--- src/rtl/pid_pkg.sv ---
// Shared definitions for the PID move sequencer and its neighbours (pid_control datapath,
// host command logic): FSM state encodings, percent limits, default deadband and the
// layout of one queued move command.
package pid_pkg;

  localparam int STATE_W = 3;

  localparam logic [STATE_W-1:0] ST_IDLE  = 3'd0;
  localparam logic [STATE_W-1:0] ST_LOAD  = 3'd1;
  localparam logic [STATE_W-1:0] ST_MOVE  = 3'd2;
  localparam logic [STATE_W-1:0] ST_DONE  = 3'd3;
  localparam logic [STATE_W-1:0] ST_FAULT = 3'd4;

  // Control effort range in millipercent (+/-100.000%).
  localparam int PCT_MAX          = 100000;
  localparam int PCT_MIN          = -100000;
  localparam int DEADBAND_DEFAULT = 13000;

  // One queued move: timeout in servo updates (0 = none) above the signed target.
  typedef struct packed {
    logic        [15:0] timeout;
    logic signed [31:0] target;
  } move_cmd_t;

  localparam int MOVE_CMD_W = $bits(move_cmd_t);

endpackage

--- src/rtl/move_cmd_fifo.sv ---
// Synchronous FIFO holding queued move commands.
// Ports:
//   clock, reset   system clock, synchronous active-high reset
//   flush          empties the queue next cycle; overrides push and pop
//   push / pop     write / read strobes (ignored when full / empty)
//   wr_data        entry to write
//   rd_data        head entry (show-ahead, valid whenever empty is 0)
//   full / empty   occupancy flags
module move_cmd_fifo #(
  parameter int DEPTH = 4,
  parameter int WIDTH = 48
) (
  input  logic             clock,
  input  logic             reset,
  input  logic             flush,
  input  logic             push,
  input  logic             pop,
  input  logic [WIDTH-1:0] wr_data,
  output logic [WIDTH-1:0] rd_data,
  output logic             full,
  output logic             empty
);

  localparam int AW = $clog2(DEPTH);

  // Pointers carry one extra wrap bit so full and empty are distinguishable.
  logic [AW:0]      wr_ptr;
  logic [AW:0]      rd_ptr;
  logic [WIDTH-1:0] mem [DEPTH];
  logic             do_push;
  logic             do_pop;

  assign empty   = (wr_ptr == rd_ptr);
  assign full    = (wr_ptr[AW] != rd_ptr[AW]) && (wr_ptr[AW-1:0] == rd_ptr[AW-1:0]);
  // A full queue refuses a push even if the head is popped in the same cycle.
  assign do_push = push && !full && !flush;
  assign do_pop  = pop && !empty && !flush;
  assign rd_data = mem[rd_ptr[AW-1:0]];

  always_ff @(posedge clock) begin
    if (reset || flush) begin
      wr_ptr <= '0;
      rd_ptr <= '0;
    end else begin
      if (do_push) wr_ptr <= wr_ptr + 1'b1;
      if (do_pop)  rd_ptr <= rd_ptr + 1'b1;
    end
  end

  always_ff @(posedge clock) begin
    if (do_push) mem[wr_ptr[AW-1:0]] <= wr_data;
  end

endmodule

--- src/rtl/pid_move_sequencer.sv ---
// Sequences one linear-actuator PID loop through queued move commands.
// Generates the servo update strobe, slews the PID setpoint toward each target, gates and
// deadbands the PID output to the motor, and reports settle-done or timeout-fault per move.
// Ports:
//   clock, reset        system clock, synchronous active-high reset
//   cmd_valid/ready     move command handshake (ready = queue not full)
//   cmd_target          signed target position, micrometres
//   cmd_timeout         timeout in servo updates, 0 = none
//   abort               flush queue and stop the current move
//   feedback            signed actuator position, micrometres
//   pid_control         signed PID output, millipercent
//   pid_tick            one-cycle servo update strobe
//   pid_setpoint        signed slewed setpoint to the PID stage
//   motor_cmd           signed gated motor command, millipercent (1-cycle latency)
//   busy                move in progress (LOAD/MOVE)
//   done / fault        one-cycle pulses: move settled / move timed out
module pid_move_sequencer
  import pid_pkg::*;
#(
  parameter int UPDATE_DIV   = 10_000_000,
  parameter int FIFO_DEPTH   = 4,
  parameter int STEP_MAX     = 1700,
  parameter int SETTLE_TOL   = 1000,
  parameter int SETTLE_TICKS = 3,
  parameter int DEADBAND     = DEADBAND_DEFAULT
) (
  input  logic        clock,
  input  logic        reset,
  input  logic        cmd_valid,
  output logic        cmd_ready,
  input  logic [31:0] cmd_target,
  input  logic [15:0] cmd_timeout,
  input  logic        abort,
  input  logic [31:0] feedback,
  input  logic [31:0] pid_control,
  output logic        pid_tick,
  output logic [31:0] pid_setpoint,
  output logic [31:0] motor_cmd,
  output logic        busy,
  output logic        done,
  output logic        fault
);

  localparam int DIV_W = $clog2(UPDATE_DIV);
  localparam int SW    = $clog2(SETTLE_TICKS + 1);

  localparam logic [DIV_W-1:0]  DIV_LAST = DIV_W'(UPDATE_DIV - 1);
  localparam logic signed [32:0] STEP_LIM = 33'(STEP_MAX);
  localparam logic [32:0]        TOL33    = 33'(SETTLE_TOL);
  localparam logic [32:0]        DB33     = 33'(DEADBAND);

  // Clamp the distance to target into one update's worth of travel. The difference is
  // formed in 33 bits so opposite-sign extremes cannot wrap; the clamped result always
  // lies between 0 and the true difference, so it fits back in 32 bits.
  function automatic logic signed [31:0] slew_step(input logic signed [31:0] tgt,
                                                   input logic signed [31:0] cur);
    logic signed [32:0] diff;
    logic signed [32:0] lim;
    diff = {tgt[31], tgt} - {cur[31], cur};
    if (diff > STEP_LIM)       lim = STEP_LIM;
    else if (diff < -STEP_LIM) lim = -STEP_LIM;
    else                       lim = diff;
    return 32'(lim);
  endfunction

  // Magnitude of a 33-bit signed value; the most negative input maps to 2^32 exactly.
  function automatic logic [32:0] mag33(input logic signed [32:0] v);
    return v[32] ? 33'(-v) : 33'(v);
  endfunction

  // Small control efforts cannot overcome stiction, so they are zeroed.
  function automatic logic signed [31:0] deadband_gate(input logic signed [31:0] v);
    return (mag33({v[31], v}) < DB33) ? 32'sd0 : v;
  endfunction

  logic [DIV_W-1:0]   div_cnt;
  logic [STATE_W-1:0] state;
  logic signed [31:0] target_q;
  logic [15:0]        timeout_q;
  logic signed [31:0] setpoint_q;
  logic [15:0]        tick_cnt;
  logic [SW-1:0]      settle_cnt;
  logic signed [31:0] motor_cmd_p1;

  logic               fifo_push;
  logic               fifo_pop;
  logic               fifo_full;
  logic               fifo_empty;
  logic [MOVE_CMD_W-1:0] fifo_rd_data;
  move_cmd_t          head;

  logic signed [31:0] sp_next;
  logic [15:0]        tick_next;
  logic signed [32:0] err33;
  logic [SW-1:0]      settle_next;
  logic               settled;
  logic               timed_out;

  // Servo update divider: free-running in every state, untouched by abort.
  always_ff @(posedge clock) begin
    if (reset) begin
      div_cnt <= '0;
    end else if (div_cnt == DIV_LAST) begin
      div_cnt <= '0;
    end else begin
      div_cnt <= div_cnt + 1'b1;
    end
  end

  assign pid_tick = (div_cnt == DIV_LAST);

  // Command queue: abort flushes it and drops any offer in the same cycle.
  assign cmd_ready = !fifo_full && !reset;
  assign fifo_push = cmd_valid && cmd_ready;
  assign fifo_pop  = (state == ST_IDLE) && !fifo_empty && !abort;
  assign head      = move_cmd_t'(fifo_rd_data);

  move_cmd_fifo #(
    .DEPTH (FIFO_DEPTH),
    .WIDTH (MOVE_CMD_W)
  ) u_fifo (
    .clock   (clock),
    .reset   (reset),
    .flush   (abort),
    .push    (fifo_push),
    .pop     (fifo_pop),
    .wr_data ({cmd_timeout, cmd_target}),
    .rd_data (fifo_rd_data),
    .full    (fifo_full),
    .empty   (fifo_empty)
  );

  // Per-update arithmetic for the MOVE state.
  always_comb begin
    sp_next     = setpoint_q + slew_step(target_q, setpoint_q);
    tick_next   = (tick_cnt == 16'hFFFF) ? tick_cnt : tick_cnt + 16'd1;
    err33       = {target_q[31], target_q} - {feedback[31], feedback};
    settle_next = (mag33(err33) <= TOL33) ? settle_cnt + SW'(1) : '0;
    settled     = (settle_next == SW'(SETTLE_TICKS));
    timed_out   = (timeout_q != 16'd0) && (tick_next == timeout_q);
  end

  // The head is consumed by the pop, so the move parameters are captured on that edge.
  always_ff @(posedge clock) begin
    if (fifo_pop) begin
      target_q  <= head.target;
      timeout_q <= head.timeout;
    end
  end

  always_ff @(posedge clock) begin
    if (reset) begin
      state      <= ST_IDLE;
      setpoint_q <= '0;
      tick_cnt   <= '0;
      settle_cnt <= '0;
    end else if (abort) begin
      state      <= ST_IDLE;
      setpoint_q <= feedback;
    end else begin
      case (state)
        ST_IDLE: begin
          setpoint_q <= feedback;
          if (!fifo_empty) state <= ST_LOAD;
        end
        ST_LOAD: begin
          setpoint_q <= feedback;
          tick_cnt   <= '0;
          settle_cnt <= '0;
          state      <= ST_MOVE;
        end
        ST_MOVE: begin
          if (pid_tick) begin
            setpoint_q <= sp_next;
            tick_cnt   <= tick_next;
            settle_cnt <= settle_next;
            // Settling on the same update as the timeout counts as success.
            if (settled)        state <= ST_DONE;
            else if (timed_out) state <= ST_FAULT;
          end
        end
        ST_DONE, ST_FAULT: state <= ST_IDLE;
        default:           state <= ST_IDLE;
      endcase
    end
  end

  // ---- stage p1: registered motor command ----
  always_ff @(posedge clock) begin
    if (reset || abort || (state != ST_MOVE)) begin
      motor_cmd_p1 <= '0;
    end else begin
      motor_cmd_p1 <= deadband_gate(pid_control);
    end
  end

  assign motor_cmd    = motor_cmd_p1;
  assign pid_setpoint = setpoint_q;
  assign busy         = (state == ST_LOAD) || (state == ST_MOVE);
  assign done         = (state == ST_DONE);
  assign fault        = (state == ST_FAULT);

endmodule

--- config.mk ---
export PLATFORM = ihp-sg13g2
export DESIGN_NAME = pid_move_sequencer
export DESIGN_NICKNAME = d
export VERILOG_FILES = /design/src/rtl/pid_pkg.sv /design/src/rtl/move_cmd_fifo.sv /design/src/rtl/pid_move_sequencer.sv
export SDC_FILE = /design/constraint.sdc
export NUM_CORES = 1
export LEC_CHECK = 0
export BUFFER_PORTS_ARGS = -buffer_cell sg13g2_buf_2
export CORE_MARGIN = 17
export CORE_UTILIZATION = 60
export DETAILED_ROUTE_END_ITERATION = 12
export GPL_TIMING_DRIVEN = 0
export HOLD_SLACK_MARGIN = 0.02
export PLACE_DENSITY_LB_ADDON = 0.3
export SETUP_SLACK_MARGIN = 0.02
export SLEW_MARGIN = 30
export SYNTH_ARGS = -nofsm -noshare
export SYNTH_HDL_FRONTEND = slang
export SYNTH_SLANG_ARGS = --single-unit
--- constraint.sdc ---
create_clock -name clock -period 4.3 [get_ports clock]
set_input_delay 0.86 -clock clock [delete_from_list [all_inputs] [get_ports clock]]
set_output_delay 0.86 -clock clock [all_outputs]
set_load 0.03 [all_outputs]
# Yosys cells after proc, flatten, opt, wreduce, memory -nomap -nowiden
# Memory sizes are Yosys's and may differ from the RTL's. A register that Yosys moved wholly into a read port is not among the register bits.
# Index checks and enable logic that the tools add are counted.
# word_totals
elab_cells	88
ram_bits	192
ff_bits	115
input_bits	116
n_memories	1
# op_classes
mux	20
n_bitwise	1
n_addsub	10
n_lt_le_gt_ge	4
n_eq_ne	16
n_reduce_logical	28
# mem_list
memory	depth	word_bits	rd	rd_clocked_by_memory_dff	write_ports	line_no	rtl
u_fifo.mem	4	48	1	1	1	move_cmd_fifo.sv:29	logic [WIDTH-1:0] mem [DEPTH];
# op_table
cell	n
32-bit two-way mux	4
33-bit two-way mux	2
32-bit by 32-bit subtractor with 33-bit output	2
32-bit one-hot mux with 2 select lines	1
33-bit by 12-bit > comparator with 1-bit output (second input constant)	1
33-bit by 10-bit less-or-equal comparator with 1-bit output (second input constant)	1
33-bit by 12-bit less-than comparator with 1-bit output (second input constant)	1
33-bit by 14-bit less-than comparator with 1-bit output (second input constant)	1
32-bit negator with 33-bit output	1
33-bit negator	1
32-bit adder	1
16-bit two-way mux	2
16-bit one-hot mux with 2 select lines	1
24-bit by 1-bit adder with 24-bit output (second input constant)	1
24-bit == test (second input constant)	1
16-bit by 1-bit adder with 16-bit output (second input constant)	1
16-bit == test	1
16-bit == test (second input constant)	1
16-bit nonzero test	1
3-bit two-way mux	4
1-bit logical AND	10
3-bit one-hot mux with 3 select lines	1
2-bit OR reduction	4
3-bit by 1-bit adder with 3-bit output (second input constant)	2
other kinds (22)	33

# Depth between registers and ports, before layout
# Gate-level depths: netlist (run 1).
# logic_depth
word_depth	9
mapped_depth	33
depth_no_buf	22

# Cells and area by module
# From an unflattened synthesis (run 1), not the netlist that was laid out.
# unflattened
cells_unflattened	2718
hier_area_um2	43785.1
# modules_own_cells
module	area_each_um2	cells_per_inst	seq_area_each_um2	n_inst
pid_move_sequencer	27789.4	2203	7691.2	1
move_cmd_fifo	15995.8	515	9797.8	1

# Worst setup path after synthesis (run 1)
# OpenSTA, ideal clock, no wires.
# synth_path
kind	input -> register
startpoint	in feedback[0]
endpoint	reg state[0]
required_ns	4.184
path_buffers	4
stages	26
t_arrival_ns	3.713
setup_time_ns	0.116
slack_ns	0.471
cell_sequence	nand2b_1 o21ai_1 and3_1 buf_1 o21ai_1 a21oi_1 a21o_1 o21ai_1 o21ai_1 buf_2 o21ai_1 and4_1 nor4_1 a221oi_1 or3_1 buf_1 or2_1 buf_1 mux2_1 nor3_1 nor4_1 nor3_1 nand3b_1 nand2b_1 nor3_1 or2_1
# synth_via
elab_chain_cells	9
elab_cells_between_ends	11
cone_classes	add/sub: 2; order compare: 1; eq/ne: 2; mux: 5; reduce/logical: 1
# synth_rtl
item	line_no	rtl
start: declaration	pid_move_sequencer.sv:34	input logic [31:0] feedback,
32-bit by 32-bit subtractor with 33-bit output (*)	pid_move_sequencer.sv:137	err33 = {target_q[31], target_q} - {feedback[31], feedback};
33-bit negator	pid_move_sequencer.sv:68	return v[32] ? 33'(-v) : 33'(v);
33-bit two-way mux (*)	pid_move_sequencer.sv:68	
33-bit by 10-bit less-or-equal comparator with 1-bit output (*)	pid_move_sequencer.sv:138	settle_next = (mag33(err33) <= TOL33) ? settle_cnt + SW'(1) : '0;
2-bit two-way mux (*)	pid_move_sequencer.sv:138	
2-bit == test (*)	pid_move_sequencer.sv:139	settled = (settle_next == SW'(SETTLE_TICKS));
3-bit two-way mux	pid_move_sequencer.sv:178	if (settled) state <= ST_DONE;
3-bit two-way mux	pid_move_sequencer.sv:173	if (pid_tick) begin
3-bit one-hot mux with 3 select lines	pid_move_sequencer.sv:161	case (state)
end signal: assignment	pid_move_sequencer.sv:164	if (!fifo_empty) state <= ST_LOAD;
end signal: assignment	pid_move_sequencer.sv:178	
end signal: assignment	pid_move_sequencer.sv:179	else if (timed_out) state <= ST_FAULT;
end: declaration	pid_move_sequencer.sv:77	logic [STATE_W-1:0] state;
# Mark *: on every way between the ends. The rest lies on a longest branch, timed or not. The select of a mux whose other input is x is not followed.
# A chain may end at the register's enable or synchronous reset.

# Worst setup path after layout (run 1)
# layout_path
startpoint	reg setpoint_q[14] (netlist: pid_setpoint[14])
endpoint	reg setpoint_q[22] (netlist: pid_setpoint[22])
# layout_via
elab_chain_cells	8
elab_cells_between_ends	9
cone_classes	add/sub: 2; order compare: 2; mux: 5
# layout_rtl
item	line_no	rtl
start: declaration	pid_move_sequencer.sv:80	logic signed [31:0] setpoint_q;
start signal: assignment	pid_move_sequencer.sv:159	setpoint_q <= feedback;
start signal: assignment	pid_move_sequencer.sv:163	setpoint_q <= feedback;
start signal: assignment	pid_move_sequencer.sv:167	setpoint_q <= feedback;
32-bit by 32-bit subtractor with 33-bit output	pid_move_sequencer.sv:59	diff = {tgt[31], tgt} - {cur[31], cur};
33-bit by 12-bit less-than comparator with 1-bit output	pid_move_sequencer.sv:61	else if (diff < -STEP_LIM) lim = -STEP_LIM;
32-bit two-way mux	pid_move_sequencer.sv:61	
32-bit two-way mux	pid_move_sequencer.sv:60	if (diff > STEP_LIM) lim = STEP_LIM;
32-bit adder (*)	pid_move_sequencer.sv:135	sp_next = setpoint_q + slew_step(target_q, setpoint_q);
32-bit two-way mux (*)	pid_move_sequencer.sv:173	
32-bit one-hot mux with 2 select lines (*)	pid_move_sequencer.sv:161	
32-bit two-way mux (*)	pid_move_sequencer.sv:157	end else if (abort) begin
# Marked as above.

==> out/metrics.json, run 1 <==
{
  "global_route": {
    "grt_pass1_vias": 21610,
    "grt_antenna_before_repair": 0,
    "track_usage": 0.1450,
    "grt_first_pass_wirelength_um": 157400,
    "maximum_number_of_pins_on_one_net_before_global_route_repair": 9,
    "grt_remaining_overflow": 0
  },
  "layout": {
    "layout-drive-gt1-share": 0.1151,
    "final-seq-area_um2": 17390,
    "finalNetCount": 3634,
    "area_of_all_placed_cells_without_fillers_um2": 51700,
    "antenna-diode-count": 0,
    "fill_cells": 3103,
    "stdcell_count": 3520,
    "multiInputGateArea_um2": 23090,
    "area_delta_synth_final_pct": 19.20
  },
  "worst_setup_path": {
    "critical_path.startpoint": "pid_setpoint[14]$_SDFFE_PP0P_",
    "rr_startpoint": "pid_setpoint[14]$_SDFFE_PP0P_",
    "cp_slowest_stage_delay_ns": 0.23,
    "criticalPathCategory": "reg -> reg",
    "cp.arrival_ns": 4.57,
    "path_common_cell": "buf_2",
    "worst-endpoint-required_ns": 4.52,
    "worstPathMaxFanout": 8,
    "critical_path.startpoint_type": "flop",
    "end_kind": "flop",
    "critPathSlowestCell": "nor3_1"
  },
  "power": {
    "power.static_leakage_nw": 1544,
    "ir_drop_uv": 13700,
    "power-per-cell-area_nw_per_um2": 226.5
  },
  "logic_synthesis": {
    "yosys.cell_count.top_type": "dfrbpq_1",
    "cells_after_synthesis": 2756,
    "yosys_warnings": 1,
    "yosys.cell_types.count": 37,
    "synth.cell_area_um2": 43370,
    "postSynthAreaPerCell_um2": 15.74,
    "cell_taking_the_most_area_after_synthesis": "dfrbpq_1",
    "synth_commonest_cells": "dfrbpq_1 (355), buf_1 (242), mux2_1 (241)",
    "post_synth_main_area_contributors": "dfrbpq_1 (40%), mux2_1 (10%), mux4_1 (4.2%), buf_1 (4.0%), o21ai_1 (3.9%)",
    "synth-seq-area-share": 0.4010,
    "synth_top_flop_cell": "dfrbpq_1",
    "ys_seq_elements": 355,
    "yosysTopAreaCellShare": 0.4010
  },
  "route": {
    "drc": 0,
    "detailroute.via_count": 23180,
    "drt-total-wl_um": 106800,
    "detail_route.first_pass.iterations": 5,
    "route.detailed.vias_per_inst": 6.585,
    "routedWlPerCell_um": 30.35,
    "final_antenna_violating_net_count": 0,
    "initialDrtViolationCount": 2257
  },
  "timing": {
    "timing_max_transition_violations_final": 0,
    "setup_repair_after_global_routing_missed_its_margin": "true",
    "report.final.hold_viol_count": 0,
    "worst_slew_pin_slew_ns": 0.5305,
    "setup_tns_ns": -0.1864,
    "setup-violations-final": 10,
    "skew_ns": 0.01113,
    "finalWorstSetupSlack_ns": -0.05405,
    "drv_fanout": 0,
    "min_period_over_period": 1.013,
    "finalCriticalPeriod_ns": 4.354,
    "max-slew-margin-rel": 0.7884,
    "max_clock_freq_ghz": 0.2297
  },
  "clock_network": {
    "clock_path_buffers": 3,
    "cts_tree": "done",
    "cts.reportedPaths.clkPinSlew_ns": 0.03,
    "insertion_delay_ns": 0.33,
    "clock-root-buffer": "buf_8",
    "clkSinkCount": 355,
    "cts_inserted_buffers": 54,
    "postCtsHoldBufs": 0,
    "cts.htree.levels": 3
  },
  "place": {
    "detailedPlacementHpwl_um": 84570,
    "final_estimated_routing_congestion_in_global_placement": 0.5268,
    "post_dp_cell_area_um2": 48230,
    "quantity_of_i_o_buffers_inserted_on_ports": 161,
    "dp.cells": 3385
  },
  "die": {
    "placementRows": 70,
    "die_h_um": 302.9,
    "pin_count": 185,
    "die_area_um2": 91720,
    "die-width_um": 302.9,
    "num_tap_cells": 0,
    "design.core.area_um2": 71000,
    "initial_core_util": 0.6109
  },
  "run_status": {
    "status": "finished, violations left",
    "violations": "setup timing"
  },
  "hold_path": {
    "hold_path_startpoint": "u_fifo.mem[3][4]$_DFFE_PP_",
    "min-delay-path-class": "reg -> reg"
  },
  "job": {
    "drv.max_cap_violation_count": 0
  }
}
-- repair_timing --
item	in CTS	in global routing
setup endpoints to repair	28	29
setup buffers	23	62
pin swaps	25	92
gates cloned	0	0
gates resized for setup	29	69
-- logic make-up (layout without fill, tap and decap cells) --
| logic type | count (synthesis) | count (layout) | share of synthesized area |
|---|---|---|---|
| buf+inv | 411 | 821 | 0.07258 |
| xor+xnor | 152 | 152 | 0.05087 |
| simple gates | 1054 | 1054 | 0.2165 |
| mux | 289 | 289 | 0.1430 |
| other cells | 1 | 355 | 0.0001673 |
| compound gates | 494 | 494 | 0.1158 |
| flops | 355 | 355 | 0.4010 |
-- where the power goes --
part           switching (W)  internal, W  total (W)
Sequential          0.000114      0.00489    0.00501
Clock               0.000983      0.00180    0.00278
Combinational        0.00231      0.00161    0.00392
-- cells in the final DEF (no fill, tap or decap), drive strengths merged --
cell / instances
and3: 20
a21oi: 171
nand2: 230
inv: 84
o21ai: 188
and2: 87
xnor2: 104
mux2: 241
tiehi: 355
or2: 17
and4: 28
or4: 16
nor4: 44
nor2: 212
a21o: 40
mux4: 48
a22oi: 43
nand2b: 80
nor3: 76
nand3: 95
nor2b: 82
a221oi: 52
or3: 18
xor2: 48
buf: 737
nand4: 37
nand3b: 12
dfrbpq: 355
-- flip-flops by register name, summed over array words and instances, names as in the netlist --
register / count
u_fifo.mem: 192
motor_cmd: 32
pid_setpoint: 32
target_q: 32
div_cnt: 24
tick_cnt: 16
timeout_q: 16
state: 3
u_fifo.rd_ptr: 3
u_fifo.wr_ptr: 3
settle_cnt: 2
-- per-layer routing --
layer	up-vias	global-route usage	wire length (um)
Metal1	11020	-	-
Metal5	-	0	200
Metal2	10600	0.3694	52370
Metal3	1521	0.2116	43120
Metal4	37	0.01768	11130
-- critical path, delay by kind of cell (launching register included) --
family                    cells  cell delay (ns)
AOI/OAI and AO/OA            11             1.48
buffers and inverters         9             1.11
DFF                           1             0.21
and+or+nand+nor               9             1.09
xor gates and xnor gates      2             0.35
-- final cells by class --
| type | instances | share of cell area |
|---|---|---|
| multi-input combinational | 1989 | 0.4466 |
| tie | 355 | 0.04984 |
| inverter | 84 | 0.008985 |
| timing repair buffer | 359 | 0.05952 |
| buffer | 320 | 0.05149 |
| clock buffer | 58 | 0.04710 |
| sequential | 355 | 0.3365 |
-- stage by stage --
| stage | worst slack (ns) | util | hold slack (ns) | power (W) |
|---|---|---|---|---|
| 5_1_grt | -0.2129 | 0.7282 | 0.3254 | 0.01214 |
| 3_3_place_gp | -0.6445 | 0.6676 | 0.3042 | 0.008377 |
| 6_report | -0.05405 | 0.7282 | 0.3137 | 0.01171 |
| 3_5_place_dp | -0.7328 | 0.6793 | 0.3108 | 0.008586 |
| 2_1_floorplan | 0.4711 | - | 0.2911 | 0.007671 |
| 4_1_cts | 0.007043 | 0.7174 | 0.3181 | 0.01141 |
-- final timing paths --
check                                  endpoint  depth (start not counted)  slack [ns]
setup / recovery  pid_setpoint[22]$_SDFFE_PP0P_                         31       -0.05
hold / removal       u_fifo.mem[3][4]$_DFFE_PP_                          1        0.31
hold reg to reg      u_fifo.mem[3][4]$_DFFE_PP_                          1        0.31
setup reg to reg  pid_setpoint[22]$_SDFFE_PP0P_                         31       -0.05
No activity file was read; power rests on OpenSTA's default activity.
==> run 2, diff against run 1 <==
- CORE_MARGIN: 17 -> not set
- CTS_BUF_LIST: not set -> sg13g2_buf_8 sg13g2_buf_16
==> run 2 against run 1 <==
The run still ends with setup timing unresolved. Sequential power about the same. Clock skew grew 0.0033 ns. Via count grew 0.29%. Total power increased by 1.3%. Die area rose by 0.66%. Setup slack lost 0.073 ns. Critical path depth up 1. First-iteration DRC count decreased by 9.8%.
==> out/metrics.json, run 2 (synthesis results as in run 1) <==
{
  "clock_network": {
    "clock-root-buffer": "buf_8",
    "cts_inserted_buffers": {"value": 54, "change": "unchanged"},
    "cts_tree": "done",
    "clock_path_buffers": {"value": 3, "change": "unchanged"},
    "clkSinkCount": {"value": 355, "change": "unchanged"},
    "cts.reportedPaths.clkPinSlew": {"value": 0.03, "unit": "ns", "change": "about the same"},
    "cts.htree.levels": {"value": 3, "change": "unchanged"},
    "insertion_delay": {"value": 0.33, "unit": "ns", "change": "about the same"}
  },
  "run_status": {
    "violations": "setup timing",
    "status": "finished, violations left"
  },
  "power": {
    "ir_drop": {"value": 6359, "unit": "uV", "change": "-54%"},
    "power-per-cell-area": {"value": 226.8, "unit": "nW/um^2", "change": "+0.16%"},
    "post_layout_power": {"value": 0.01186, "unit": "W", "change": "+1.3%"},
    "power.static_leakage": {"value": 1502, "unit": "nW", "change": "-2.8%"}
  },
  "die": {
    "num_tap_cells": {"value": 0, "change": "unchanged"},
    "design.core.area": {"value": 71000, "unit": "um^2", "change": "unchanged"},
    "die_area": {"value": 92330, "unit": "um^2", "change": "+0.66%"},
    "pin_count": {"value": 185, "change": "unchanged"},
    "die_h": {"value": 303.9, "unit": "um", "change": "+0.33%"},
    "placementRows": {"value": 70, "change": "unchanged"},
    "initial_core_util": {"value": 0.6109, "change": "unchanged"},
    "die-width": {"value": 303.9, "unit": "um", "change": "+0.33%"}
  },
  "worst_setup_path": {
    "reg2regPathDepth": {"value": 32, "change": "+3.2%"},
    "worst-endpoint-required": {"value": 4.51, "unit": "ns", "change": "about the same"},
    "path_common_cell": "buf_4",
    "rr_startpoint": "target_q[0]$_DFFE_PP_",
    "critical_path.endpoint": "pid_setpoint[22]$_SDFFE_PP0P_",
    "reg2reg_to": "pid_setpoint[22]$_SDFFE_PP0P_",
    "critical_path.startpoint": "target_q[0]$_DFFE_PP_",
    "worstPathMaxFanout": {"value": 6, "change": "-2"},
    "critPathSlowestCell": "nand4_1",
    "r2r_setup_slack": {"value": -0.13, "unit": "ns", "change": "-0.07 ns"},
    "critical_path.startpoint_type": "flop",
    "cp_slowest_stage_delay": {"value": 0.21, "unit": "ns", "change": "-0.02 ns"},
    "end_kind": "flop",
    "criticalPathCategory": "reg -> reg",
    "cp.arrival": {"value": 4.64, "unit": "ns", "change": "+0.07 ns"}
  },
  "global_route": {
    "track_usage": {"value": 0.1427, "change": "-0.002377"},
    "grt_antenna_before_repair": {"value": 0, "change": "unchanged"},
    "grt_pass1_vias": {"value": 21720, "change": "+0.50%"},
    "grt_remaining_overflow": {"value": 0, "change": "unchanged"},
    "maximum_number_of_pins_on_one_net_before_global_route_repair": {"value": 9, "change": "unchanged"},
    "grt_first_pass_wirelength": {"value": 156200, "unit": "um", "change": "-0.76%"}
  },
  "route": {
    "routedWlPerCell": {"value": 29.89, "unit": "um", "change": "-1.5%"},
    "dr_wl_metal4": {"value": 10340, "unit": "um", "change": "-7.2%"},
    "metal3_length": {"value": 42720, "unit": "um", "change": "-0.94%"},
    "final_antenna_violating_net_count": {"value": 0, "change": "unchanged"},
    "drc": {"value": 0, "change": "unchanged"},
    "initialDrtViolationCount": {"value": 2035, "change": "-9.8%"},
    "drt-total-wl": {"value": 106500, "unit": "um", "change": "-0.27%"},
    "route.detailed.vias_per_inst": {"value": 6.522, "change": "-0.94%"},
    "metal2Wirelength": {"value": 53310, "unit": "um", "change": "+1.8%"},
    "detailroute.via_count": {"value": 23250, "change": "+0.29%"},
    "detail_route.first_pass.iterations": {"value": 5, "change": "unchanged"}
  },
  "timing": {
    "min_period_over_period": {"value": 1.029, "change": "+0.01688"},
    "max-slew-margin-rel": {"value": 0.8037, "change": "+0.01530"},
    "worst_slew_pin_slew": {"value": 0.4921, "unit": "ns", "change": "-0.03835 ns"},
    "setup-violations-final": {"value": 16, "change": "+6"},
    "finalCriticalPeriod": {"value": 4.427, "unit": "ns", "change": "+0.07258 ns"},
    "skew": {"value": 0.01446, "unit": "ns", "change": "+0.003324 ns"},
    "max_clock_freq": {"value": 0.2259, "unit": "GHz", "change": "-1.6%"},
    "finalWorstSetupSlack": {"value": -0.1266, "unit": "ns", "change": "-0.07258 ns"},
    "drv_fanout": {"value": 0, "change": "unchanged"},
    "setup_repair_after_global_routing_missed_its_margin": "true",
    "timing.hold.ws": {"value": 0.3151, "unit": "ns", "change": "+0.001405 ns"},
    "timing_max_transition_violations_final": {"value": 0, "change": "unchanged"},
    "report.final.hold_viol_count": {"value": 0, "change": "unchanged"},
    "setup_tns": {"value": -0.7460, "unit": "ns", "change": "-0.5596 ns"}
  },
  "layout": {
    "mostFrequentLayoutCell": "buf_1",
    "finalNetCount": {"value": 3678, "change": "+1.2%"},
    "finish.utilization": {"value": 0.7362, "change": "+0.007999"},
    "antenna-diode-count": {"value": 0, "change": "unchanged"},
    "largest_register_ffs": {"value": 192, "change": "unchanged"},
    "layout_common_cells": "buf_1 (426), tiehi (355), dfrbpq_1 (352)",
    "area_delta_synth_final_pct": 20.51,
    "fill_cells": {"value": 3153, "change": "+1.6%"},
    "layout-drive-gt1-share": {"value": 0.1232, "change": "+0.008119"}
  },
  "job": {
    "drv.max_cap_violation_count": {"value": 0, "change": "unchanged"}
  },
  "place": {
    "final_estimated_routing_congestion_in_global_placement": {"value": 0.5537, "change": "+5.1%"},
    "quantity_of_i_o_buffers_inserted_on_ports": {"value": 161, "change": "unchanged"},
    "detailedPlacementHpwl": {"value": 84020, "unit": "um", "change": "-0.64%"}
  },
  "hold_path": {
    "min-delay-path-class": "reg -> reg"
  }
}
[run 2: cell types whose count changed in the layout (fill, tap and decap cells not counted), moves of 5 or more]
cell / before / now
nor3_2: 5 / 10
buf_8: 19 / 24
nor2_1: 211 / 205
nor2_2: 1 / 7
nor3_1: 71 / 66
buf_1: 398 / 426
buf_4: 22 / 33
[run 2: worst min path at each step]
stage	slack, ns	startpoint	depth (start not counted)	to
4_1_cts	0.32	settle_cnt[1]$_SDFFE_PP0P_	2	settle_cnt[1]$_SDFFE_PP0P_
6_report	0.32	u_fifo.mem[0][31]$_DFFE_PP_	1	u_fifo.mem[0][31]$_DFFE_PP_
2_1_floorplan	0.29	settle_cnt[1]$_SDFFE_PP0P_	2	settle_cnt[1]$_SDFFE_PP0P_
3_3_place_gp	0.30	settle_cnt[1]$_SDFFE_PP0P_	2	settle_cnt[1]$_SDFFE_PP0P_
5_1_grt	0.32	u_fifo.mem[0][1]$_DFFE_PP_	1	u_fifo.mem[0][1]$_DFFE_PP_
3_5_place_dp	0.31	u_fifo.mem[0][37]$_DFFE_PP_	1	u_fifo.mem[0][37]$_DFFE_PP_
[run 2: critical path: cells and delay by family, from the launching register on]
family | cells | cell delay [ns]
buffers and inverters | 10 | 1.16
DFF | 1 | 0.18
AOI/OAI and AO/OA | 14 | 1.90
xor gates and xnor gates | 1 | 0.15
and+or+nand+nor | 7 | 0.93
[run 2: report_power, final]
part           internal (W)  switching [W]
clock network       0.00180       0.000965
logic               0.00172        0.00236
registers           0.00489       0.000114
total               0.00841        0.00344
[run 2: what timing repair did]
item | in CTS | in global routing
hold buffers | 0 | 0
setup buffers | 29 | 99
gates resized for setup | 36 | 108
endpoints found under the setup margin | 29 | 29
gates cloned | 0 | 0
pin swaps | 26 | 119
[run 2: final cells by class]
cell class	count	area, um^2	area share
Multi-Input combinational cell	1989	23170	0.4433
Inverter	84	468.1	0.008956
Tie cell	355	2576	0.04930
Buffer	320	2736	0.05235
Clock buffer	58	2435	0.04659
Timing Repair Buffer	403	3484	0.06665
Sequential cell	355	17400	0.3328
[run 2: per-stage QoR]
stage	instance area [um^2]	instances	setup slack, ns
2_1_floorplan	45940	3110	0.4711
3_3_place_gp	47400	3271	-0.6062
3_5_place_dp	48230	3385	-0.7052
4_1_cts	51010	3470	0.03038
5_1_grt	52270	3564	-0.3309
6_report	52270	3564	-0.1266
[run 2: per-layer routing]
layer,up-vias,global-route usage,share of wire
Metal1,11110,-,-
Metal2,10690,0.3663,0.50
Metal3,1418,0.2077,0.40
Metal4,27,0.01447,0.097
Metal5,-,0.0001108,0.0016
